<file path="config.mk">
export PLATFORM = ihp-sg13g2
export DESIGN_NAME = srl_udl_pair_flat
export DESIGN_NICKNAME = d
export VERILOG_FILES = /design/src/rtl/srl_udl_pair_if.sv /design/src/rtl/srl_udl_pair.sv /design/src/flat_wrapper.sv
export SDC_FILE = /design/constraint.sdc
export NUM_CORES = 1
export LEC_CHECK = 0
export ABC_AREA = 1
export BUFFER_PORTS_ARGS = -buffer_cell sg13g2_buf_2
export CORE_AREA = 20 20 83 86
export DETAILED_ROUTE_END_ITERATION = 7
export DIE_AREA = 0 0 103 106
export GPL_ROUTABILITY_DRIVEN = 0
export MAX_ROUTING_LAYER = Metal4
export SLEW_MARGIN = 30
export SYNTH_ARGS = -nofsm -noshare
export SYNTH_HDL_FRONTEND = slang
export SYNTH_SLANG_ARGS = --single-unit
</file>
<file path="constraint.sdc">
create_clock -name CLK -period 0.8 [get_ports CLK]
set_input_delay 0.04 -clock CLK [delete_from_list [all_inputs] [get_ports CLK]]
set_output_delay 0.04 -clock CLK [all_outputs]
set_load 0.02 [all_outputs]
</file>
<file path="src/rtl/srl_udl_pair_if.sv">
// Bus bundle for srl_udl_pair: delay-line serial I/O plus counter control and value.
// The master side is the trigger logic driving the primitive; the slave side is the primitive itself.
interface srl_udl_pair_if #(
  parameter int WIDTH = 2
) ();

  logic             SRL_CE;
  logic             SRL_I;
  logic             SRL_O;
  logic             CNT_CE;
  logic             CNT_L;
  logic             CNT_UP;
  logic [WIDTH-1:0] CNT_D;
  logic [WIDTH-1:0] CNT_Q;

  modport master (
    output SRL_CE,
    output SRL_I,
    output CNT_CE,
    output CNT_L,
    output CNT_UP,
    output CNT_D,
    input  SRL_O,
    input  CNT_Q
  );

  modport slave (
    input  SRL_CE,
    input  SRL_I,
    input  CNT_CE,
    input  CNT_L,
    input  CNT_UP,
    input  CNT_D,
    output SRL_O,
    output CNT_Q
  );

endinterface

</file>
<file path="src/rtl/srl_udl_pair.sv">
// Paired trigger primitive: a clock-enabled shift-register delay line and an up/down
// counter with synchronous load, optionally triplicated with majority voting.
module srl_udl_pair #(
  parameter int DEPTH = 16,
  parameter int WIDTH = 2,
  parameter int TMR   = 0
) (
  input  logic          CLK,
  input  logic          RST,
  srl_udl_pair_if.slave bus
);

  // The delay line is deliberately reset-free so it can map onto SRL/LUT-RAM.
  logic [DEPTH-1:0] srl_q = '0;
  logic [DEPTH-1:0] srl_d;

  if (DEPTH == 1) begin : g_srl_single
    always_comb begin
      srl_d = srl_q;
      if (bus.SRL_CE) begin
        srl_d = bus.SRL_I;
      end
    end
  end else begin : g_srl_chain
    always_comb begin
      srl_d = srl_q;
      if (bus.SRL_CE) begin
        srl_d = {srl_q[DEPTH-2:0], bus.SRL_I};
      end
    end
  end

  always_ff @(posedge CLK) begin
    srl_q <= srl_d;
  end

  assign bus.SRL_O = srl_q[DEPTH-1];

  // Next state is always derived from the voted value so a single upset copy is scrubbed.
  logic [WIDTH-1:0] cnt_vote;
  logic [WIDTH-1:0] cnt_d;

  always_comb begin
    cnt_d = cnt_vote;
    if (bus.CNT_L) begin
      cnt_d = bus.CNT_D;
    end else if (bus.CNT_CE) begin
      if (bus.CNT_UP) begin
        cnt_d = cnt_vote + WIDTH'(1);
      end else begin
        cnt_d = cnt_vote - WIDTH'(1);
      end
    end
  end

  if (TMR != 0) begin : g_tmr
    (* keep = "true", dont_touch = "true", equivalent_register_removal = "no" *)
    logic [WIDTH-1:0] cnt0_q = '0;
    (* keep = "true", dont_touch = "true", equivalent_register_removal = "no" *)
    logic [WIDTH-1:0] cnt1_q = '0;
    (* keep = "true", dont_touch = "true", equivalent_register_removal = "no" *)
    logic [WIDTH-1:0] cnt2_q = '0;

    always_ff @(posedge CLK) begin
      if (RST) begin
        cnt0_q <= '0;
        cnt1_q <= '0;
        cnt2_q <= '0;
      end else begin
        cnt0_q <= cnt_d;
        cnt1_q <= cnt_d;
        cnt2_q <= cnt_d;
      end
    end

    assign cnt_vote = (cnt0_q & cnt1_q) | (cnt0_q & cnt2_q) | (cnt1_q & cnt2_q);
  end else begin : g_single
    logic [WIDTH-1:0] cnt_q = '0;

    always_ff @(posedge CLK) begin
      if (RST) begin
        cnt_q <= '0;
      end else begin
        cnt_q <= cnt_d;
      end
    end

    assign cnt_vote = cnt_q;
  end

  assign bus.CNT_Q = cnt_vote;

endmodule

</file>
<file path="src/flat_wrapper.sv">
// flat-port wrapper written by rule: the top's interface ports become plain ports
module srl_udl_pair_flat 
#(
  parameter int DEPTH = 16,
  parameter int WIDTH = 2,
  parameter int TMR   = 0
)
  (CLK, RST, bus_SRL_CE, bus_SRL_I, bus_CNT_CE, bus_CNT_L, bus_CNT_UP, bus_CNT_D, bus_SRL_O, bus_CNT_Q);
  srl_udl_pair_if #(.WIDTH(WIDTH)) bus_i ();
  input  logic CLK;
  input  logic RST;
  input wire logic [$bits(bus_i.SRL_CE)-1:0] bus_SRL_CE;
  input wire logic [$bits(bus_i.SRL_I)-1:0] bus_SRL_I;
  input wire logic [$bits(bus_i.CNT_CE)-1:0] bus_CNT_CE;
  input wire logic [$bits(bus_i.CNT_L)-1:0] bus_CNT_L;
  input wire logic [$bits(bus_i.CNT_UP)-1:0] bus_CNT_UP;
  input wire logic [$bits(bus_i.CNT_D)-1:0] bus_CNT_D;
  output wire logic [$bits(bus_i.SRL_O)-1:0] bus_SRL_O;
  output wire logic [$bits(bus_i.CNT_Q)-1:0] bus_CNT_Q;
  assign bus_i.SRL_CE = bus_SRL_CE;
  assign bus_i.SRL_I = bus_SRL_I;
  assign bus_i.CNT_CE = bus_CNT_CE;
  assign bus_i.CNT_L = bus_CNT_L;
  assign bus_i.CNT_UP = bus_CNT_UP;
  assign bus_i.CNT_D = bus_CNT_D;
  assign bus_SRL_O = bus_i.SRL_O;
  assign bus_CNT_Q = bus_i.CNT_Q;
  srl_udl_pair #(.DEPTH(DEPTH), .WIDTH(WIDTH), .TMR(TMR)) u_core (.CLK(CLK), .RST(RST), .bus(bus_i));
endmodule
</file>
* Yosys cells after proc, flatten, opt, wreduce, memory -nomap -nowiden
Index checks and enable logic that the tools add are counted.
** Storage, ports and cells
- Register bits :: 18
- Input bits :: 9
- Output and inout port bits :: 3
- Word-level logic and storage cells :: 8
** Operators by class
- Add/sub/neg operators :: 2
- Multiplexer cells :: 3
- Reductions and logical operators :: 1
** Operators with widths (number)
- 2-bit 2-to-1 mux :: 3
- 2-bit by 1-bit adder with 2-bit output (second input constant) :: 1
- 2-bit nonzero test :: 1
- 2-bit by 1-bit subtractor with 2-bit output (second input constant) :: 1

* Depth between registers and ports, before layout
Gate-level depths: netlist of the first run.
- Depth in word-level cells :: 4
- Gate-level depth with buffers :: 6

* Worst setup path after synthesis of the first run
No wires, ideal clock.
- Path type :: reg-to-reg
- Start :: reg u_core.g_single.cnt_q[1], in the netlist u_core.bus.CNT_Q[1]
- End :: reg u_core.g_single.cnt_q[1], in the netlist u_core.bus.CNT_Q[1]
- Library setup time :: 123 ps
- Arrival time :: 569 ps
- Required time :: 677 ps
- Path slack :: 109 ps
- Stages on the path, launching flop included :: 6
- Buffers on the path :: 0
- Path through :: dfrbpq_1 xnor2_1 nand2_1 nand2_1 nand3_1 a21oi_1
** On the way
- Word-level cells in the longest chain between the ends :: 4
- Elaborated cells on any way between the ends :: 5
- Those cells by class :: 2 x add/sub; 3 x mux
** RTL lines
- start: declaration :: RTL line srl_udl_pair.sv:78 : logic [WIDTH-1:0] cnt_q = '0;
- start signal: assignment :: RTL line srl_udl_pair.sv:84 : cnt_q <= cnt_d;
- 2-bit by 1-bit subtractor with 2-bit output / 2-bit by 1-bit adder with 2-bit output (equally long branches) :: RTL line srl_udl_pair.sv:51, srl_udl_pair.sv:49
- 2-bit 2-to-1 mux (*) :: RTL line srl_udl_pair.sv:48 : if (bus.CNT_UP) begin
- 2-bit 2-to-1 mux (*) :: RTL line srl_udl_pair.sv:47 : end else if (bus.CNT_CE) begin
- 2-bit 2-to-1 mux (*) :: RTL line srl_udl_pair.sv:45 : if (bus.CNT_L) begin
Every way passes the cells marked *; elsewhere a longest branch is shown, timed or not. The select of a mux whose other input is x is not followed.
A chain may end at the register's enable or synchronous reset.

* Worst setup path after layout of the first run
Ends and elaborated chain as after synthesis.

==> run metrics, run 1 <==
outcome finished, final reports clean; Area Overhead vs Synth 20.8%; Hold WC Path Type input pin to flip-flop; final hold viol count 0; post-route ant nets 0; P_sw 0.314 mW; Sequential Power Share 74.0%; maximum buffer depth of the clock tree 2; hpwl dp 1430 um; Initial Util 36.5%; clock root buffer buf_2; CTS tree built; Pint 1.57 mW; Metal2 WL 948 um; Reg clk slew, reported paths 0.05 ns; main combinational cell family by area after synthesis compound AO/OA/AOI/OAI gates; Arr. time, crit path 0.75 ns; Final #Nets 118; Num CTS Buffers 5; endpoint class of the critical path flip-flop; Clock power frac 17.0%; Comb pwr share 9.0%; vias 512; Well-Tap Cells 0; vias per cell 4.70; Inserted Diodes 0; row count 16; CTS HTree Levels 2; final total power 1.88 mW; synthesized-area fraction occupied by xor and xnor cells 1.05%; Peak supply drop 8110 uV; DRC violations left 0; CP Class flip-flop to flip-flop; post-synthesis cell type count 16; post-synthesis sequential area ratio 64.0%; Sw Ratio 16.7%; Total GRT Usage 3.93%; Final period util 86.5%; Avg Cell Area, Syn 19.1 sq um; clock sinks 18; measured slew at the worst slew-check pin 0.137 ns; yosys warns 1; vias in the first global route 572; DR WL/cell 16.7 um; Die Ht 106 um; gr ovfl total 0; RSZ-0062 raised after global routing no; first-pass GRT wire length 3160 um; r2r setup slk 0.11 ns; mux share of post-synthesis cell area 5.27%; 1st-iter DRT viols 14; Post-Route Skew 0.00267 ns; share of cells above drive strength 1 20.2%; Worst Path Max Fanout 3; post-CTS setup repair buffer count 0; most frequent cells in the layout tiehi, buf_2, dfrbpq_1, inv_1, nand2_1; Metal3 routed WL 868 um; Metal4 wire length 0 um; Die ar. 0.0109 sq mm; Die X 103 um; Setup TNS Final 0 ns; most frequent standard cell in the layout excluding fill and tap cells tiehi; max-fanout violation count 0; Worst slew margin 94.6%; simple-gate share of the synthesized area 10.5%; # setup viols final 0; worst path required time 0.86 ns; Post-Syn Instances 72; # IOs 12; First-pass DRT Iterations 3; max cap viols 0; leak pwr 137 nW; core box area 0.00377 sq mm; power per cell area 1130 mW/mm^2; Mapped Area 0.00138 sq mm; routed wire length 1820 um; clock network latency to the later pin of the worst-skew pair 0.18 ns; fin. max-slew vios 0; Synth Register Bits 18; Startpoint Class flip-flop; Compound-Gate Fraction of Synth Area 11.3%; Max Fclk 1.45 GHz; Port Buffers 11; largest net degree at the start of global routing 9; initial antenna violation count 0; fin crit period 0.692 ns
Yosys cell counts, drive strengths merged:
library cell | instances | area share (%)
inv | 10 | 4.2
xnor2 | 1 | 1.1
dfrbpq | 18 | 64
tiehi | 1 | 0.53
nand3 | 2 | 1.3
a21oi | 8 | 5.7
o21ai | 7 | 4.6
nor2 | 8 | 4.5
mux2 | 4 | 5.3
a221oi | 1 | 1.1
buf | 3 | 3.0
nand2 | 9 | 4.7
timing repair:
| item | in CTS | in global routing |
|---|---|---|
| gates resized for setup | 0 | 1 |
| endpoints found under the setup margin | 0 | 1 |
| hold buffers | 1 | 0 |
| hold endpoints to repair | 1 | 0 |
routing by layer:
| layer | track usage (%) | vias up | part of all wire, % |
|---|---|---|---|
| Metal1 | - | 300 | - |
| Metal2 | 6.53 | 212 | 52 |
| Metal3 | 4.87 | 0 | 48 |
| Metal4 | 0 | 0 | 0 |
| Metal5 | - | - | 0 |
cells by family (layout without fill, tap and decap cells):
family,after synthesis,after routing
AOI/OAI and AO/OA,16,16
xor gates and xnor gates,1,1
buffers and inverters,13,33
DFF,18,18
muxes,4,4
other,1,18
and+or+nand+nor,19,19
worst max-delay path, cell delays in order (launching register included):
cell and delay [ns]:
dfrbpq_1 0.22, xnor2_1 0.12, nand2_1 0.07, nand2_1 0.04
nand3_1 0.07, a21oi_1 0.07
cell type report:
| cell class | instances | area (sq um) |
|---|---|---|
| fill | 237 | 2110 |
| tie | 18 | 131 |
| multi-input combinational | 40 | 388 |
| sequential | 18 | 884 |
| inverter | 10 | 58.1 |
| timing repair buffer | 16 | 147 |
| clock inverter | 2 | 10.9 |
| clock buffer | 5 | 45.4 |
power by group through the flow:
stage	Sequential [mW]	Clock [mW]	Combinational [mW]
2_1_floorplan	1.41	0	0.109
3_3_place_gp	1.40	0	0.162
3_5_place_dp	1.41	0	0.167
4_1_cts	1.39	0.332	0.172
5_1_grt	1.40	0.368	0.198
6_report	1.39	0.319	0.169
path summary, 6_finish.rpt:
kind                                                        from                               end  cells past startpoint
worst max-delay path            u_core.bus.CNT_Q[1]$_SDFFE_PP0P_  u_core.bus.CNT_Q[1]$_SDFFE_PP0P_                      5
worst max register to register  u_core.bus.CNT_Q[1]$_SDFFE_PP0P_  u_core.bus.CNT_Q[1]$_SDFFE_PP0P_                      5
worst min register to register         u_core.srl_q[2]$_DFFE_PP_         u_core.srl_q[3]$_DFFE_PP_                      2
worst min-delay path                                  bus_CNT_CE  u_core.bus.CNT_Q[0]$_SDFFE_PP0P_                      2
per-stage QoR:
stage / setup slack, ns / area, sq um / util (%) / hold slack, ns / cells
after floorplan: 0.109 / 1500 / - / 0.0927 / 89
after global placement: 0.144 / 1590 / 42.1 / 0.162 / 101
after detailed placement: 0.117 / 1590 / 42.1 / 0.164 / 101
after CTS: 0.0956 / 1660 / 44.0 / 0.0170 / 109
after global routing: 0.00918 / 1660 / 44.1 / 0.0156 / 109
final: 0.108 / 1660 / 44.1 / 0.0209 / 109
sequential cells by signal, summed over array words and instances, names as in the netlist:
register,count
u_core.srl_q,16
u_core.bus.CNT_Q,2
(Power assumes the default switching activity.)
==> run 2, diff against run 1 <==
--- a/config.mk
+++ b/config.mk
@@ -6,7 +6,7 @@
 export NUM_CORES = 1
 export LEC_CHECK = 0
 export ABC_AREA = 1
-export BUFFER_PORTS_ARGS = -buffer_cell sg13g2_buf_2
+export BUFFER_PORTS_ARGS = -buffer_cell sg13g2_buf_4
 export CORE_AREA = 20 20 83 86
 export DETAILED_ROUTE_END_ITERATION = 7
 export DIE_AREA = 0 0 103 106
==> run metrics, run 2 (synthesis results as in run 1) <==
Top reg by flops u_core.srl_q; gr ovfl total 0; outcome finished, final reports clean; leak pwr 132 nW; register area 882 sq um; share of cells above drive strength 1 18.8%; CTS HTree Levels 2; Hold WC Path Type input pin to flip-flop; most frequent cells in the layout dfrbpq_1, tiehi, buf_4, inv_1, nand2_1; max-fanout violation count 0; Setup TNS Final 0 ns; Area Overhead vs Synth 27.4%; clock network latency to the later pin of the worst-skew pair 0.19 ns; Port Buffers 11; Multi-input gate area 392 sq um; vias per cell 4.71; worst flop-to-flop path endpoint u_core.bus.CNT_Q[1]$_SDFFE_PP0P_; core box area 0.00377 sq mm; Max Fclk 1.41 GHz; fin crit period 0.711 ns; DRC violations left 0; worst path required time 0.87 ns; P_sw 0.322 mW; clock root buffer buf_2; Inserted Diodes 0; First-pass DRT Iterations 4; Die Ht 106 um; post-route ant nets 0; Comb pwr share 10.0%; Clock power frac 17.1%; routed wire length 1880 um; Worst slew margin 94.8%; DR WL/cell 16.7 um; Reg clk slew, reported paths 0.06 ns; Initial Util 36.5%; Well-Tap Cells 0; measured slew at the worst slew-check pin 0.129 ns; row count 16; Largest register FFs 16; final hold viol count 0; vias in the first global route 561; Arr. time, crit path 0.78 ns; vias 528; initial antenna violation count 0; Sw Ratio 16.9%; Final period util 88.8%; first-pass GRT wire length 3130 um; final total power 1.91 mW; maximum buffer depth of the clock tree 2; Die ar. 0.0109 sq mm; cells on worst reg2reg path 5; hpwl dp 1470 um; Num CTS Buffers 5; # setup viols final 0; post-CTS setup repair buffer count 0; reg-to-reg startpoint u_core.bus.CNT_Q[1]$_SDFFE_PP0P_; largest net degree at the start of global routing 9; Setup crit start u_core.bus.CNT_Q[1]$_SDFFE_PP0P_; CP Class flip-flop to flip-flop; hold path cells 3; clock sinks 18; RSZ-0062 raised after global routing no; CP Capture Point u_core.bus.CNT_Q[1]$_SDFFE_PP0P_; max cap viols 0; Worst Path Max Fanout 3; Filler cells 236; Total GRT Usage 3.97%; r2r setup slk 0.09 ns; Peak supply drop 6150 uV; 1st-iter DRT viols 22; # IOs 12; Die X 103 um; Startpoint Class flip-flop; Pint 1.58 mW; fin. max-slew vios 0; Sequential Power Share 72.9%; power per cell area 1090 mW/mm^2; CTS tree built; endpoint class of the critical path flip-flop; Final #Nets 121; Post-Route Skew 0.00693 ns
-- run 2: layout make-up --
class / instances / area share (%)
clock buffers: 5 / 2.59
clock inverters: 2 / 0.620
inverters: 10 / 3.31
multi-input cells: 40 / 22.3
flip-flops and latches: 18 / 50.3
tie cells: 18 / 7.45
repair buffers: 19 / 13.4
-- run 2: worst max-delay path: stages (launching register included) --
cell and delay (ns):
dfrbpq_1 0.22, xnor2_1 0.12, nand2_1 0.07, nand2_1 0.04
nand3_1 0.07, a21oi_1 0.07
-- run 2: how the worst min path moves through the flow --
| stage | startpoint | slack (ns) | endpoint |
|---|---|---|---|
| floorplan | RST | 0.09 | u_core.bus.CNT_Q[1]$_SDFFE_PP0P_ |
| global placement | RST | 0.17 | u_core.bus.CNT_Q[1]$_SDFFE_PP0P_ |
| detailed placement | RST | 0.17 | u_core.bus.CNT_Q[1]$_SDFFE_PP0P_ |
| CTS | bus_CNT_CE | 0.008 | u_core.bus.CNT_Q[0]$_SDFFE_PP0P_ |
| global route | bus_SRL_I | 0.02 | u_core.srl_q[0]$_DFFE_PP_ |
| finish | bus_SRL_CE | 0.04 | u_core.srl_q[1]$_DFFE_PP_ |
-- run 2: power by group through the flow --
stage | clock network (mW) | logic (mW) | registers, mW
2_1_floorplan | 0 | 0.109 | 1.41
3_3_place_gp | 0 | 0.178 | 1.41
3_5_place_dp | 0 | 0.185 | 1.41
4_1_cts | 0.339 | 0.189 | 1.39
5_1_grt | 0.379 | 0.217 | 1.40
6_report | 0.326 | 0.191 | 1.39
-- run 2: metrics by stage --
| stage | util [%] | hold slack (ns) | area (sq um) | setup slack [ns] | std cells |
|---|---|---|---|---|---|
| detailed placement | 44.0 | 0.175 | 1660 | 0.0856 | 103 |
| finish | 46.5 | 0.0365 | 1750 | 0.0892 | 112 |
| global placement | 44.0 | 0.171 | 1660 | 0.141 | 103 |
| floorplan | - | 0.0927 | 1500 | 0.109 | 89 |
| global route | 46.5 | 0.0151 | 1750 | 0.0152 | 112 |
| CTS | 46.0 | 0.00775 | 1730 | 0.0588 | 111 |
-- run 2: repair_timing --
item	CTS	global route
endpoints found under the setup margin	0	1
gates resized for setup	0	1
hold buffers	1	1
endpoints found under the hold margin	1	1
-- run 2: metal layers --
layer | routed length (um) | vias up | track usage, % | part of all wire [%]
Metal1 | - | 308 | - | -
Metal2 | 973 | 214 | 7.03 | 52
Metal3 | 875 | 6 | 4.61 | 47
Metal4 | 26 | 0 | 0 | 1.4
Metal5 | 0 | - | - | 0
==> run 3, diff against run 2 <==
--- a/config.mk
+++ b/config.mk
@@ -5,11 +5,10 @@
 export SDC_FILE = /design/constraint.sdc
 export NUM_CORES = 1
 export LEC_CHECK = 0
-export ABC_AREA = 1
 export BUFFER_PORTS_ARGS = -buffer_cell sg13g2_buf_4
-export CORE_AREA = 20 20 83 86
+export CORE_AREA = 18 18 81 84
 export DETAILED_ROUTE_END_ITERATION = 7
-export DIE_AREA = 0 0 103 106
+export DIE_AREA = 0 0 99 102
 export GPL_ROUTABILITY_DRIVEN = 0
 export MAX_ROUTING_LAYER = Metal4
 export SLEW_MARGIN = 30
==> run metrics, run 3 <==
final hold viol count 0; worst path required time 0.87 ns; Initial Util 35.2%; power per cell area 1390 mW/mm^2; max-fanout violation count 0; top-count cell post-synth dfrbpq_1; endpoint class of the critical path flip-flop; fin. max-slew vios 0; Largest register FFs 16; max cap viols 0; initial antenna violation count 0; leak pwr 151 nW; Reg clk slew, reported paths 0.05 ns; synth top area cells dfrbpq_1, mux2_1, buf_16; cells on worst reg2reg path 3; synthesized-area fraction occupied by xor and xnor cells 2.05%; 1st-iter DRT viols 33; outcome finished, final reports clean; maximum buffer depth of the clock tree 2; Inserted Diodes 0; mux share of post-synthesis cell area 20.5%; post-synthesis sequential area ratio 62.4%; Total GRT Usage 4.00%; Final period util 87.5%; Top reg by flops u_core.srl_q; Mapped Area 0.00141 sq mm; post-CTS sizing 0; measured slew at the worst slew-check pin 0.131 ns; Post-synth top cells dfrbpq_1, mux2_1, nor2_1, buf_16, inv_1; vias in the first global route 498; vias per cell 5.08; hold path cells 2; cts hold-fix bufs 1; Worst Path Max Fanout 3; first-pass GRT wire length 3030 um; Port Buffers 11; CTS HTree Levels 2; RSZ-0062 raised after global routing no; Post-Syn Instances 52; share of cells above drive strength 1 20.5%; Hold WC Path Type input pin to flip-flop; clock network latency to the later pin of the worst-skew pair 0.18 ns; Area Overhead vs Synth 20.0%; clock root buffer buf_2; gr ovfl total 0; Die Ht 102 um; Die ar. 0.0101 sq mm; Arr. time, crit path 0.77 ns; most frequent cells in the layout dfrbpq_1, tiehi, mux2_1, buf_4, buf_2; fin crit period 0.700 ns; top_reg_cell synth dfrbpq_1; First-pass DRT Iterations 4; final total power 2.35 mW; Setup TNS Final 0 ns; largest net degree at the start of global routing 9; Avg Cell Area, Syn 27.2 sq um; Post-Route Skew 0.00118 ns; clock sinks 18; # IOs 12; CTS tree built; post-route ant nets 0; Num CTS Buffers 5; Peak supply drop 7680 uV; Well-Tap Cells 0; Max Fclk 1.43 GHz; CP Class flip-flop to flip-flop; post-synthesis cell type count 16; Startpoint Class flip-flop; Compound-Gate Fraction of Synth Area 1.41%; core box area 0.00401 sq mm; Die X 99 um; Synth area leader dfrbpq_1; DRC violations left 0; main combinational cell family by area after synthesis multiplexers; # setup viols final 0; top-area cell type share of the netlist area 62.4%; post-CTS setup repair buffer count 0; hpwl dp 1380 um; DR WL/cell 20.6 um; Final #Nets 97; yosys warns 1; Synth Register Bits 18; simple-gate share of the synthesized area 5.91%; row count 17; routed wire length 1810 um; Worst slew margin 94.8%; vias 447
## run 3: cell count changes in the layout (fill, tap and decap cells not counted), moves of 3 or more
| cell | previous run | this run |
|---|---|---|
| buf_1 | 6 | 0 |
| a21oi_1 | 7 | 0 |
| mux2_1 | 4 | 16 |
| o21ai_1 | 7 | 1 |
| inv_1 | 10 | 4 |
| nand2_1 | 9 | 0 |
| nor2_1 | 6 | 3 |
## run 3: cell type report
class	count	area, sq um
fill	251	2310
inverter	2	10.9
clock buffer	5	45.4
sequential	18	882
multi-input combinational	29	423
timing repair buffer	14	194
clock inverter	2	10.9
tie	18	131
## run 3: critical path: stages, from the launching register on
cell	delay (ns)
dfrbpq_1	0.21
xnor2_1	0.13
nor4_1	0.12
nand3b_1	0.11
## run 3: through the flow
stage	area [sq um]	cells	setup WS [ns]	hold WS, ns	utilization, %
final	1700	88	0.0998	0.0489	42.3
after global routing	1700	88	0.0201	0.0137	42.3
after CTS	1700	88	0.102	0.0358	42.3
after detailed placement	1620	80	0.126	0.191	40.5
after global placement	1620	80	0.186	0.190	40.5
after floorplan	1540	69	0.141	0.0959	-
## run 3: cells by family after synthesis
family	count (synthesis)
buf+inv	4
other cells	1
compound gates	2
xor+xnor	2
flops	18
mux	16
simple gates	9
## run 3: final timing paths
path / from / to / slack (ns)
setup reg to reg: u_core.bus.CNT_Q[0]$_SDFFE_PP0P_ / u_core.bus.CNT_Q[1]$_SDFFE_PP0P_ / 0.1
hold reg to reg: u_core.srl_q[6]$_DFFE_PP_ / u_core.srl_q[7]$_DFFE_PP_ / 0.32
hold / removal: bus_SRL_I / u_core.srl_q[0]$_DFFE_PP_ / 0.05
setup / recovery: u_core.bus.CNT_Q[0]$_SDFFE_PP0P_ / u_core.bus.CNT_Q[1]$_SDFFE_PP0P_ / 0.1
## run 3: where the power goes
part | internal, mW | switching, mW
sequential | 1.62 | 0.0989
combinational | 0.212 | 0.0972
clock | 0.132 | 0.192
total | 1.96 | 0.388
## run 3: layer usage
metal,global-route usage (%),share of wire [%],vias up,routed length [um]
Metal5,-,0,-,0
Metal4,0,1.4,0,25
Metal3,4.05,44,4,801
Metal2,7.95,54,198,982
Metal1,-,-,245,-
